[config.mk]
export PLATFORM = ihp-sg13g2
export DESIGN_NAME = ttc_clk_prescale_lite21
export DESIGN_NICKNAME = d
export VERILOG_FILES = /design/src/rtl/ttc_pkg21.sv /design/src/rtl/ttc_ext_edge_sync21.sv /design/src/rtl/ttc_clk_prescale_lite21.sv
export SDC_FILE = /design/constraint.sdc
export NUM_CORES = 1
export LEC_CHECK = 0
export BUFFER_PORTS_ARGS = -buffer_cell sg13g2_buf_2
export CAP_MARGIN = 40
export CORE_MARGIN = 25
export CORE_UTILIZATION = 49
export DETAILED_ROUTE_END_ITERATION = 6
export PLACE_DENSITY = 0.81
export SLEW_MARGIN = 30
export SYNTH_ARGS = -nofsm -noshare
export SYNTH_HDL_FRONTEND = slang
export SYNTH_SLANG_ARGS = --single-unit
[constraint.sdc]
create_clock -name pclk21 -period 1.13 [get_ports pclk21]
set_clock_uncertainty 0.1 [all_clocks]
set_input_delay 0.113 -clock pclk21 [delete_from_list [all_inputs] [get_ports pclk21]]
set_output_delay 0.113 -clock pclk21 [all_outputs]
set_load 0.02 [all_outputs]
[src/rtl/ttc_pkg21.sv]
// -----------------------------------------------------------------------------
// ttc_pkg21
//
// Shared definitions for the TTC clock prescaler slice.
//
// Contents:
//   CLK_CTRL_*  bit positions inside the 7-bit clock-control value
//   CNT_W_DEF   default prescale counter width
//   ps_mask()   terminal-count mask for prescale value P
//
// Optional feature macro used by the users of this package: TTC_EXT_CLK_EN
// -----------------------------------------------------------------------------
package ttc_pkg21;

    // Clock-control field positions.
    localparam int CLK_CTRL_PS_EN    = 0;
    localparam int CLK_CTRL_PS_LSB   = 1;
    localparam int CLK_CTRL_PS_MSB   = 4;
    localparam int CLK_CTRL_EXT_SEL  = 5;
    localparam int CLK_CTRL_EXT_EDGE = 6;

    // Width of the clock-control value.
    localparam int CLK_CTRL_W = 7;

    // 16 bits are enough for the largest mask (P = 15 -> 16'hFFFF).
    localparam int CNT_W_DEF = 16;

    // Terminal-count mask 2^(P+1)-1. The counter ticks when all mask bits
    // are set, giving a divide ratio of 2^(P+1). Returned at 32 bits so the
    // caller can narrow it to its own counter width.
    function automatic logic [31:0] ps_mask(input logic [3:0] p);
        logic [4:0] sh;
        sh      = {1'b0, p} + 5'd1;
        ps_mask = (32'd1 << sh) - 32'd1;
    endfunction

endpackage : ttc_pkg21

[src/rtl/ttc_ext_edge_sync21.sv]
// -----------------------------------------------------------------------------
// ttc_ext_edge_sync21
//
// Brings the asynchronous external clock into the pclk domain and turns the
// selected edge into a one-cycle event.
//
// Ports:
//   pclk_i      in   system clock, rising edge
//   rst_i       in   synchronous active-high reset
//   ext_clk_i   in   asynchronous external clock
//   edge_fall_i in   0 = report rising edges, 1 = report falling edges
//   evt_ext_o   out  one-cycle event on the selected synchronised edge
//
// Only built when TTC_EXT_CLK_EN is defined (see the top level).
// -----------------------------------------------------------------------------
module ttc_ext_edge_sync21 (
    input  logic pclk_i,
    input  logic rst_i,
    input  logic ext_clk_i,
    input  logic edge_fall_i,
    output logic evt_ext_o
);

    // s1_q/s2_q form the metastability synchroniser; h_q remembers the
    // previous synchronised level so edges can be detected.
    logic s1_q, s2_q, h_q;
    logic s1_d, s2_d, h_d;

    always_comb begin
        s1_d = ext_clk_i;
        s2_d = s1_q;
        h_d  = s2_q;
    end

    always_ff @(posedge pclk_i) begin
        if (rst_i) begin
            s1_q <= 1'b0;
            s2_q <= 1'b0;
            h_q  <= 1'b0;
        end else begin
            s1_q <= s1_d;
            s2_q <= s2_d;
            h_q  <= h_d;
        end
    end

    // Since h_q is cleared by reset, an external clock that is already high
    // at reset release produces one rising-edge event. That is intended.
    always_comb begin
        if (edge_fall_i) begin
            evt_ext_o = ~s2_q & h_q;
        end else begin
            evt_ext_o = s2_q & ~h_q;
        end
    end

endmodule : ttc_ext_edge_sync21

[src/rtl/ttc_clk_prescale_lite21.sv]
// -----------------------------------------------------------------------------
// ttc_clk_prescale_lite21
//
// Turns the TTC clock-control value and counter enable into a registered
// one-cycle count tick for the timer counter. The tick source is every pclk
// cycle or, optionally, a synchronised external clock edge; an optional
// power-of-two prescaler divides the source by 2^(P+1).
//
// Parameters:
//   CNT_W              prescale counter width (>= 16)
//
// Ports:
//   pclk21             in   system clock, all logic on its rising edge
//   p_reset21          in   synchronous active-high reset
//   clk_ctrl_reg_in21  in   [0] prescale enable, [4:1] prescale value P,
//                           [5] external source select,
//                           [6] external edge (0 rising, 1 falling)
//   count_en_in21      in   counter enable; low restarts the prescaler
//   ext_clk21          in   asynchronous external clock
//   count_tick21       out  registered one-cycle tick to the counter
//   prescale_cnt21     out  current prescale count (read-back)
//
// Build option:
//   TTC_EXT_CLK_EN     when defined, bit [5] selects the external clock edge
//                      as the event source. When undefined, every pclk cycle
//                      is an event and ext_clk21 is not used.
// -----------------------------------------------------------------------------
module ttc_clk_prescale_lite21
    import ttc_pkg21::*;
#(
    parameter int CNT_W = CNT_W_DEF
) (
    input  logic                  pclk21,
    input  logic                  p_reset21,
    input  logic [CLK_CTRL_W-1:0] clk_ctrl_reg_in21,
    input  logic                  count_en_in21,
    input  logic                  ext_clk21,
    output logic                  count_tick21,
    output logic [CNT_W-1:0]      prescale_cnt21
);

    logic [CLK_CTRL_W-1:0] cfg_q, cfg_d;
    logic [CNT_W-1:0]      cnt_q, cnt_d;
    logic                  tick_q, tick_d;

    logic [CNT_W-1:0]      mask;
    logic [3:0]            ps_val;
    logic                  cfg_change;
    logic                  at_terminal;
    logic                  evt;

    // ------------------------------------------------------------------
    // Event source
    // ------------------------------------------------------------------
`ifdef TTC_EXT_CLK_EN
    logic evt_ext;

    ttc_ext_edge_sync21 u_ext_sync (
        .pclk_i      (pclk21),
        .rst_i       (p_reset21),
        .ext_clk_i   (ext_clk21),
        .edge_fall_i (cfg_q[CLK_CTRL_EXT_EDGE]),
        .evt_ext_o   (evt_ext)
    );

    assign evt = cfg_q[CLK_CTRL_EXT_SEL] ? evt_ext : 1'b1;
`else
    // External source not built: pclk is the only source.
    logic unused_ext_clk;
    assign unused_ext_clk = ext_clk21;
    assign evt            = 1'b1;
`endif

    // ------------------------------------------------------------------
    // Prescale mask
    // ------------------------------------------------------------------
    // The mask comes from the registered configuration. In any cycle where
    // it could matter the input equals cfg_q, because a differing input is a
    // change cycle that clears the count regardless.
    assign ps_val = cfg_q[CLK_CTRL_PS_MSB:CLK_CTRL_PS_LSB];
    assign mask   = cfg_q[CLK_CTRL_PS_EN] ? CNT_W'(ps_mask(ps_val)) : '0;

    assign cfg_change  = (clk_ctrl_reg_in21 != cfg_q);
    assign at_terminal = ((cnt_q & mask) == mask);

    // ------------------------------------------------------------------
    // Next-state logic, in priority order
    // ------------------------------------------------------------------
    always_comb begin
        cfg_d  = clk_ctrl_reg_in21;  // tracked every cycle, even when disabled
        cnt_d  = cnt_q;
        tick_d = 1'b0;

        if (!count_en_in21) begin
            // Disabling for any length of time restarts a full period.
            cnt_d = '0;
        end else if (cfg_change) begin
            // Clearing here keeps a stale high count from outliving a
            // smaller P; no tick is issued in the change cycle.
            cnt_d = '0;
        end else if (evt && at_terminal) begin
            cnt_d  = '0;
            tick_d = 1'b1;
        end else if (evt) begin
            cnt_d = cnt_q + CNT_W'(1);
        end
    end

    always_ff @(posedge pclk21) begin
        if (p_reset21) begin
            cfg_q  <= '0;
            cnt_q  <= '0;
            tick_q <= 1'b0;
        end else begin
            cfg_q  <= cfg_d;
            cnt_q  <= cnt_d;
            tick_q <= tick_d;
        end
    end

    assign count_tick21   = tick_q;
    assign prescale_cnt21 = cnt_q;

endmodule : ttc_clk_prescale_lite21

==> flow_summary.toml, run 1 <==
[drt]
ant_nets = 0
detail_route.wl_per_cell_um = 19.48
dr.pass1.iters = 4
drtIter0Drc = 80
routed_via_density = 4.879
routed_wl_mm = 4.674
num_vias = 1171
drc = 0

[timing]
min_period_over_period = 1.164
whs_ps = 22.90
final-hold-violation-count = 0
setup_viol = 17
relSlewSlack = 0.9297
drv_fanout = 0
fmax_mhz = 760.0
fin_crit_ps = 1316
rsz0062_at_grt = "true"
tightest_slew_ps = 176.2
setup_slack_ps = -185.7
drv_slew = 0

[grt]
grt_overflow = 0
grt_max_degree = 8
grt_usage = 0.04873
antenna_found_initial = 0
grt_pass1_wl_mm = 7.560
grt_pass1_vias = 1221

[worst_hold_path]
whs_path_depth = 3
hold_start = "clk_ctrl_reg_in21[0]"
holdPathEnd = "cfg_q[0]$_SDFF_PP0_"
hold_class = "in2reg"

[cells_and_area]
postLayoutCoreUtil = 0.7314
nNetsFinal = 250
fill_cells = 209
diodes = 0
layout_commonest_cell = "buf_1"
syn2layout_area_growth_pct = 36.45
layout-drive-gt1-share = 0.2958
final_cell_mix = "43 x buf_1, 37 x buf_2, 24 x tiehi"
design_area_um2 = 3226

[power]
power.leakage_nw = 90.48
p_seq_frac = 0.751
pwr-share-comb = 0.060
power_density_nw_per_um2 = 479.6
p_sw_frac = 0.1472
p_int_mw = 1.319
p_switching_mw = 0.2277
ir_drop_mv = 4.134
clkPwrFrac = 0.189

[placement]
post-place-ws_ps = -199.1
io_buffers = 26
place.gp.congestion = 0.5067
place_hpwl_mm = 3.791
placed_cell_area_um2 = 3032

[worst_setup_path]
cp.arrival_ps = 1310
r2r-start = "cfg_q[4]$_SDFF_PP0_"
crit_type = "reg2reg"
worstSetupEndpointType = "flip-flop"
cp-start-kind = "flip-flop"
crit_required_ps = 1120
r2r_end = "prescale_cnt21[15]$_SDFF_PP0_"
worst-r2r-cell-count = 8
rrSetupSlack_ps = -190
worstPathMaxFanout = 7

[synthesis]
synth-xor-area-share = 0.1351
synth_compound_area_frac = 0.06215
syn_inst = 136
netlist_area_um2 = 2364
post-synth-top-area-fraction = 0.4973
muxShareOfSynthArea = 0
avgSynthCellArea_um2 = 17.38
synth_seq_cells = 24
synth_comb_area_leader = "simple AND/OR/NAND/NOR gates"
seq_area_frac_synth = 0.4973
synth_cell_type_count = 25
ys_warn_count = 1
synth_top_cell_by_area = "dfrbpq_1"
synth_ff_type = "dfrbpq_1"
synth-simple-area-share = 0.2594
synthTopCellsByArea = "dfrbpq_1 50%, xor2_1 9.8%, nor2_2 5.1%, nor2_1 4.0%, nor2b_1 3.8%"

[cts]
cts_buffers = 5
cts-htree-levels = 2
worstSkewPairLatency_ps = 210
clkSinkCount = 24
cts_buffer_depth = 2
cts-root-buf = "buf_2"
tritoncts = "done"
clk_pin_slew_ps = 70

[floorplan]
core_um2 = 4411
rows = 17
fp.dieH_um = 119.5
dieArea_um2 = 14270
die_w_um = 119.5
tap_cells = 0
ios = 28
start_util = 0.5360

[job]
drv_cap = 0

[run_status]
status = "finished, violations left"
violations = "negative setup slack"
## cell type report
type | instances | area [um^2] | area share
Multi-Input combinational cell | 102 | 1118 | 0.3465
Timing Repair Buffer | 76 | 642.3 | 0.1991
Sequential cell | 24 | 1192 | 0.3695
Clock buffer | 8 | 67.13 | 0.02081
Inverter | 6 | 32.66 | 0.01012
Tie cell | 24 | 174.2 | 0.05399
## critical path, cell delays in order (launching register included)
cell,delay [ps]
dfrbpq_2,210
xor2_1,110
nor4_2,140
nand4_1,200
nor3_2,130
o21ai_1,60
buf_2,90
buf_4,100
nor2_1,60
## power groups by stage
stage | combinational, mW | sequential [mW] | clock, mW
finish | 0.0932 | 1.16 | 0.292
global route | 0.104 | 1.16 | 0.336
CTS | 0.0891 | 1.16 | 0.302
detailed placement | 0.0775 | 1.18 | 0
global placement | 0.0751 | 1.18 | 0
floorplan | 0.0426 | 1.18 | 0
## per-layer routing
layer,track usage,wire (um)
Metal5,0,0
Metal4,0.0006614,96
Metal2,0.1303,2701
Metal3,0.07112,1877
## sequential cells by signal (all words and copies together), names as in the netlist
name,flops
prescale_cnt21,16
count_tick21,1
cfg_q,7
## Yosys cell counts, drive strengths merged (5+ instances only)
| cell type | n |
|---|---|
| a21oi | 5 |
| xnor2 | 6 |
| nand3 | 6 |
| o21ai | 7 |
| xor2 | 16 |
| inv | 6 |
| nor2b | 10 |
| nand2 | 9 |
| nor2 | 24 |
| dfrbpq | 24 |
| and2 | 7 |
## timing repair
item	CTS	global route
setup endpoints to repair	17	17
gates cloned	0	0
hold buffers	2	0
setup buffers	5	1
resized for setup	12	2
pin swaps	16	4
hold endpoints to repair	2	0
## cells by family (layout without fill, tap and decap cells)
| group | count (synthesis) | after routing |
|---|---|---|
| AO/OA/AOI/OAI | 15 | 15 |
| AND/OR/NAND/NOR | 65 | 65 |
| buffers and inverters | 9 | 90 |
| flip-flops | 24 | 24 |
| XOR/XNOR | 22 | 22 |
| other | 1 | 24 |
## through the flow
step | setup TNS (ps) | instances | total power, mW
after detailed placement | -2789 | 224 | 1.261
final | -2842 | 240 | 1.547
after floorplan | -918.2 | 159 | 1.225
after global placement | -1622 | 224 | 1.258
after CTS | -3276 | 239 | 1.552
after global routing | -3845 | 240 | 1.599
## worst max-delay path by stage
stage,slack [ps],endpoint,startpoint,cells past startpoint
after detailed placement,-200,prescale_cnt21[10]$_SDFF_PP0_,cfg_q[2]$_SDFF_PP0_,7
after global routing,-240,prescale_cnt21[15]$_SDFF_PP0_,cfg_q[2]$_SDFF_PP0_,9
final,-190,prescale_cnt21[15]$_SDFF_PP0_,cfg_q[4]$_SDFF_PP0_,8
after global placement,-110,prescale_cnt21[9]$_SDFF_PP0_,cfg_q[3]$_SDFF_PP0_,7
after floorplan,-80,prescale_cnt21[5]$_SDFF_PP0_,cfg_q[3]$_SDFF_PP0_,8
after CTS,-210,prescale_cnt21[6]$_SDFF_PP0_,cfg_q[2]$_SDFF_PP0_,8
(Power assumes the default switching activity.)
==> run 2, diff against run 1 <==
--- a/config.mk
+++ b/config.mk
@@ -15,3 +15,4 @@
 export SYNTH_ARGS = -nofsm -noshare
 export SYNTH_HDL_FRONTEND = slang
 export SYNTH_SLANG_ARGS = --single-unit
+export TNS_END_PERCENT = 30
==> run 2 against run 1 <==
Net effect: cell area rose by 2.4%; setup slack got worse by 25 ps; first-iteration DRC count did not move; the flow still finishes with violations (negative setup slack); clock power rose by 1%.
==> flow_summary.toml, run 2 (synthesis results as in run 1) <==
[run_status]
status = "finished, violations left"
violations = "negative setup slack"

[placement]
io_buffers = 26
post-place-ws_ps = -213.1
place.gp.congestion = 0.5043
place_hpwl_mm = 3.775
placed_cell_area_um2 = 3061

[grt]
grt_max_degree = 8
grt_pass1_wl_mm = 7.754
grt_pass1_vias = 1259
antenna_found_initial = 0
grt_usage = 0.04909
grt_overflow = 0
top_usage_layer = "Metal2"
use_metal3 = 0.06581
gr-usage-metal2 = 0.1379
use_metal4 = 0.001653

[drt]
detail_route.wl_per_cell_um = 19.80
num_vias = 1259
drc = 0
ant_nets = 0
routed_wl_mm = 4.852
routed_via_density = 5.139
drtIter0Drc = 80
dr.pass1.iters = 4

[worst_hold_path]
whs_path_depth = 3
hold_start = "clk_ctrl_reg_in21[0]"
hold_class = "in2reg"
holdPathEnd = "cfg_q[0]$_SDFF_PP0_"

[cts]
worstSkewPairLatency_ps = 200
cts-root-buf = "buf_2"
cts_buffer_depth = 2
cts-htree-levels = 2
clkSinkCount = 24
cts_buffers = 5
tritoncts = "done"
clk_pin_slew_ps = 70

[floorplan]
dieArea_um2 = 14270
rows = 17
tap_cells = 0
start_util = 0.5360
die_w_um = 119.5
ios = 28
core_um2 = 4411
fp.dieH_um = 119.5

[worst_setup_path]
rrSetupSlack_ps = -210
slowest_stage = "dfrbpq_2"
worstSetupEndpointType = "flip-flop"
r2r_end = "prescale_cnt21[9]$_SDFF_PP0_"
crit_buf_inv = 2
crit_type = "reg2reg"
cpPeakStageDelay_ps = 220
worstPathMaxFanout = 7
cp-start-kind = "flip-flop"
worst-r2r-cell-count = 8
crit_chain = "nor2_2 -> and4_1 -> nor2_1 -> or4_1 -> o21ai_1 -> buf_2 -> buf_8 -> nor2_2"
r2r-start = "cfg_q[3]$_SDFF_PP0_"
crit_path_frequent_cell = "nor2_2"
cp.arrival_ps = 1330
crit_family = "simple AND/OR/NAND/NOR gates"
crit_required_ps = 1120

[timing]
fin_crit_ps = 1340
relSlewSlack = 0.9386
min_period_over_period = 1.186
whs_ps = 26.73
rsz0062_at_grt = "true"
fmax_mhz = 746.1
drv_slew = 0
setup_viol = 17
tightest_slew_ps = 153.9
final-hold-violation-count = 0
setup_slack_ps = -210.4
drv_fanout = 0

[power]
power.leakage_nw = 86.55
ir_drop_mv = 5.044
power_density_nw_per_um2 = 469.4

[cells_and_area]
largest_reg_flops = 16
fill_cells = 208
postLayoutCoreUtil = 0.7487
layout_commonest_cell = "buf_1"
seq_area_um2 = 1190
final_cell_mix = "48 x buf_1, 34 x buf_2, 24 x tiehi"
syn2layout_area_growth_pct = 39.68
diodes = 0
layout-drive-gt1-share = 0.2735
multi_input_area_um2 = 1105
nNetsFinal = 255
design_area_um2 = 3302

[job]
drv_cap = 0
-- run 2: what timing repair did --
action	4_1_cts	5_1_grt
hold endpoints to repair	2	1
setup endpoints to repair	17	17
setup buffers	8	0
resized for setup	3	9
hold buffers	2	1
pin swaps	5	19
gates cloned	0	0
-- run 2: layout make-up --
cell class / count / area share
timing repair buffer: 81 / 0.2220
sequential: 24 / 0.3604
multi-input combinational: 102 / 0.3346
inverter: 6 / 0.009890
tie: 24 / 0.05275
clock buffer: 8 / 0.02033
-- run 2: worst max-delay path by stage --
stage | startpoint | end | slack, ps | cells after the start
detailed placement | cfg_q[2]$_SDFF_PP0_ | prescale_cnt21[9]$_SDFF_PP0_ | -210 | 7
finish | cfg_q[3]$_SDFF_PP0_ | prescale_cnt21[9]$_SDFF_PP0_ | -210 | 8
global route | cfg_q[2]$_SDFF_PP0_ | prescale_cnt21[14]$_SDFF_PP0_ | -290 | 8
floorplan | prescale_cnt21[5]$_SDFF_PP0_ | prescale_cnt21[15]$_SDFF_PP0_ | -80 | 7
CTS | cfg_q[4]$_SDFF_PP0_ | prescale_cnt21[12]$_SDFF_PP0_ | -200 | 8
global placement | cfg_q[2]$_SDFF_PP0_ | prescale_cnt21[12]$_SDFF_PP0_ | -150 | 7
-- run 2: report_power, final --
part	internal [mW]	total, mW	switching (mW)
clock network	0.118	0.296	0.178
registers	1.15	1.16	0.00664
logic	0.0492	0.0953	0.0461
total	1.32	1.55	0.230
-- run 2: stage by stage --
stage | total power, mW | setup TNS, ps | cells
6_report | 1.550 | -3419 | 245
5_1_grt | 1.595 | -4781 | 245
4_1_cts | 1.551 | -3176 | 245
3_5_place_dp | 1.261 | -3047 | 228
3_3_place_gp | 1.258 | -2258 | 228
2_1_floorplan | 1.225 | -950.1 | 159
-- run 2: worst register-to-register path, stage by stage, from the launching register on --
cell and delay [ps]:
dfrbpq_2 220, nor2_2 70, and4_1 190, nor2_1 50, or4_1 210, o21ai_1 110
buf_2 150, buf_8 110, nor2_2 30
-- run 2: layer usage --
| metal | part of all wire | routed length (um) |
|---|---|---|
| Metal5 | 0.0016 | 8 |
| Metal4 | 0.055 | 267 |
| Metal3 | 0.37 | 1790 |
| Metal2 | 0.57 | 2785 |
==> run 3, diff against run 2 <==
--- a/config.mk
+++ b/config.mk
@@ -5,11 +5,13 @@
 export SDC_FILE = /design/constraint.sdc
 export NUM_CORES = 1
 export LEC_CHECK = 0
+export ABC_AREA = 1
 export BUFFER_PORTS_ARGS = -buffer_cell sg13g2_buf_2
 export CAP_MARGIN = 40
 export CORE_MARGIN = 25
 export CORE_UTILIZATION = 49
 export DETAILED_ROUTE_END_ITERATION = 6
+export HOLD_SLACK_MARGIN = 0.02
 export PLACE_DENSITY = 0.81
 export SLEW_MARGIN = 30
 export SYNTH_ARGS = -nofsm -noshare
==> run 3 against run 2 <==
Net effect: largest cell class unchanged; highest routed layer is now Metal4; clock power fell by 2%; cell area is 4.4% higher; setup slack lost 150 ps; synthesized area down 1.6%; critical endpoint is now prescale_cnt21[13]$_SDFF_PP0_; routed wire length up 15%; critical path depth is 2 higher; hold slack better by 46 ps; sequential share of layout area decreased by 1.3 points; fmax fell by 10%; flip-flop and latch count is the same; the flow still finishes with violations (negative setup slack).
==> flow_summary.toml, run 3 <==
[run_status]
status = "finished, violations left"
violations = "negative setup slack"

[drt]
drtIter0Drc = 133
routed_wl_mm = 5.558
ant_nets = 0
dr.pass1.iters = 4
detail_route.wl_per_cell_um = 20.59
drc = 0
num_vias = 1336
routed_via_density = 4.948

[synthesis]
avgSynthCellArea_um2 = 15.93
seq_area_frac_synth = 0.5055
synth_top_cell_by_area = "dfrbpq_1"
synth_top_cells_by_count = "24 x dfrbpq_1, 21 x nand2_1, 20 x nor2b_1"
synth_seq_cells = 24
synthTopCellsByArea = "dfrbpq_1 51%, nor2b_1 7.8%, xnor2_1 6.9%, nand2_1 6.6%, xor2_1 5.0%"
syn_inst = 146
synth.most_common_cell = "dfrbpq_1"
ys_warn_count = 1
post-synth-top-area-fraction = 0.5055
synth_cell_type_count = 23
synth_ff_type = "dfrbpq_1"
netlist_area_um2 = 2326

[worst_setup_path]
crit_family = "simple AND/OR/NAND/NOR gates"
crit_required_ps = 1110
crit_type = "reg2reg"
crit_buf_inv = 5
crit_chain = "buf_1 -> buf_1 -> buf_1 -> nand2b_1 -> nand4_1 -> nor4_1 -> nand3_1 -> buf_4 -> buf_8 -> nor2b_1"
cpPeakStageDelay_ps = 240
slowest_stage = "dfrbpq_2"
worstPathMaxFanout = 8
worstSetupEndpointType = "flip-flop"
cp-start-kind = "flip-flop"
crit_path_frequent_cell = "buf_1"
rrSetupSlack_ps = -360
cp.arrival_ps = 1470

[worst_hold_path]
hold_class = "in2reg"

[placement]
place.gp.congestion = 0.5049
post-place-ws_ps = -246.5
place_hpwl_mm = 3.653
dp.cells = 237
io_buffers = 26
placed_cell_area_um2 = 3055

[timing]
rsz0062_at_grt = "true"
min_period_over_period = 1.319
relSlewSlack = 0.9081
tns_ps = -5926
tightest_slew_ps = 230.3
drv_fanout = 0
drv_slew = 0
fmax_mhz = 671.0
setup_slack_ps = -360.4
whs_ps = 72.78
final-hold-violation-count = 0
setup_viol = 17
fin_crit_ps = 1490

[grt]
grt_usage = 0.05310
grt_pass1_vias = 1287
grt_overflow = 0
antenna_found_initial = 0
grt_pass1_wl_mm = 8.258
grt_max_degree = 9

[floorplan]
dieArea_um2 = 14140
ios = 28
fp.dieH_um = 118.9
rows = 17
core_um2 = 4380
tap_cells = 0
die_w_um = 118.9
start_util = 0.5311

[job]
drv_cap = 0

[power]
total_power_mw = 1.556
power_density_nw_per_um2 = 451.4
power.leakage_nw = 84.09
ir_drop_mv = 4.340

[cells_and_area]
fill_cells = 170
stdcell_count = 270
nNetsFinal = 280
layout_commonest_cell = "buf_1"
postLayoutCoreUtil = 0.7871
design_area_um2 = 3447
diodes = 0
final_cell_mix = "64 x buf_1, 31 x buf_2, 24 x tiehi"
largest_reg_flops = 16
syn2layout_area_growth_pct = 48.21
layout-drive-gt1-share = 0.2741

[cts]
cts-root-buf = "buf_2"
cts-htree-levels = 2
cts_buffers = 5
tritoncts = "done"
cts_buffer_depth = 2
clkSinkCount = 24
worstSkewPairLatency_ps = 200
clk_pin_slew_ps = 70
-- run 3: cell types whose count changed in the layout (fill, tap and decap cells not counted), sizes merged, moves of 8 or more --
cell,before,now
nand2,9,25
buf,86,99
nor2,24,11
nor2b,10,23
inv,6,16
xor2,16,8
-- run 3: worst paths after layout --
check	from	to	cells after the start
setup / recovery	cfg_q[1]$_SDFF_PP0_	prescale_cnt21[13]$_SDFF_PP0_	10
setup reg to reg	cfg_q[1]$_SDFF_PP0_	prescale_cnt21[13]$_SDFF_PP0_	10
hold / removal	clk_ctrl_reg_in21[2]	cfg_q[2]$_SDFF_PP0_	4
hold reg to reg	prescale_cnt21[15]$_SDFF_PP0_	prescale_cnt21[15]$_SDFF_PP0_	3
-- run 3: what timing repair did --
action                                  in CTS  in global routing
hold buffers                                 5                  0
resized for setup                            5                 15
endpoints found under the setup margin      17                 17
hold endpoints to repair                     5                  0
pin swaps                                    8                  5
setup buffers                               17                  3
-- run 3: layout make-up --
cell class                      instances  area [um^2]  area share
Clock buffer                            8        67.13     0.01947
Tie cell                               24        174.2     0.05053
Inverter                               16        87.09     0.02526
Sequential cell                        24         1199      0.3479
Multi-Input combinational cell        102         1074      0.3116
Timing Repair Buffer                   96        845.5      0.2453
-- run 3: layer usage --
layer   wire [um]  track usage  up-vias  share of wire
Metal1          -            -      690              -
Metal2       3009       0.1515      554           0.54
Metal3       1996      0.06963       92           0.36
Metal4        552     0.001329        0          0.099
Metal5          0            0        -              0
-- run 3: logic make-up (layout without fill, tap and decap cells) --
family,count (synthesis),after routing,synth area share
DFF,24,24,0.5055
xor gates and xnor gates,19,19,0.1186
other,1,24,0.003120
AOI/OAI and AO/OA,9,9,0.03663
buffers and inverters,19,120,0.05382
and+or+nand+nor,74,74,0.2824
-- run 3: power by group --
part	switching [mW]	internal, mW
Clock	0.171	0.118
Sequential	0.00969	1.15
Combinational	0.0525	0.0507
Total	0.234	1.32
-- run 3: tightest hold or removal path, stage by stage --
cell and delay (ps):
buf_2 70, inv_1 60, buf_1 80, nor2_1 30
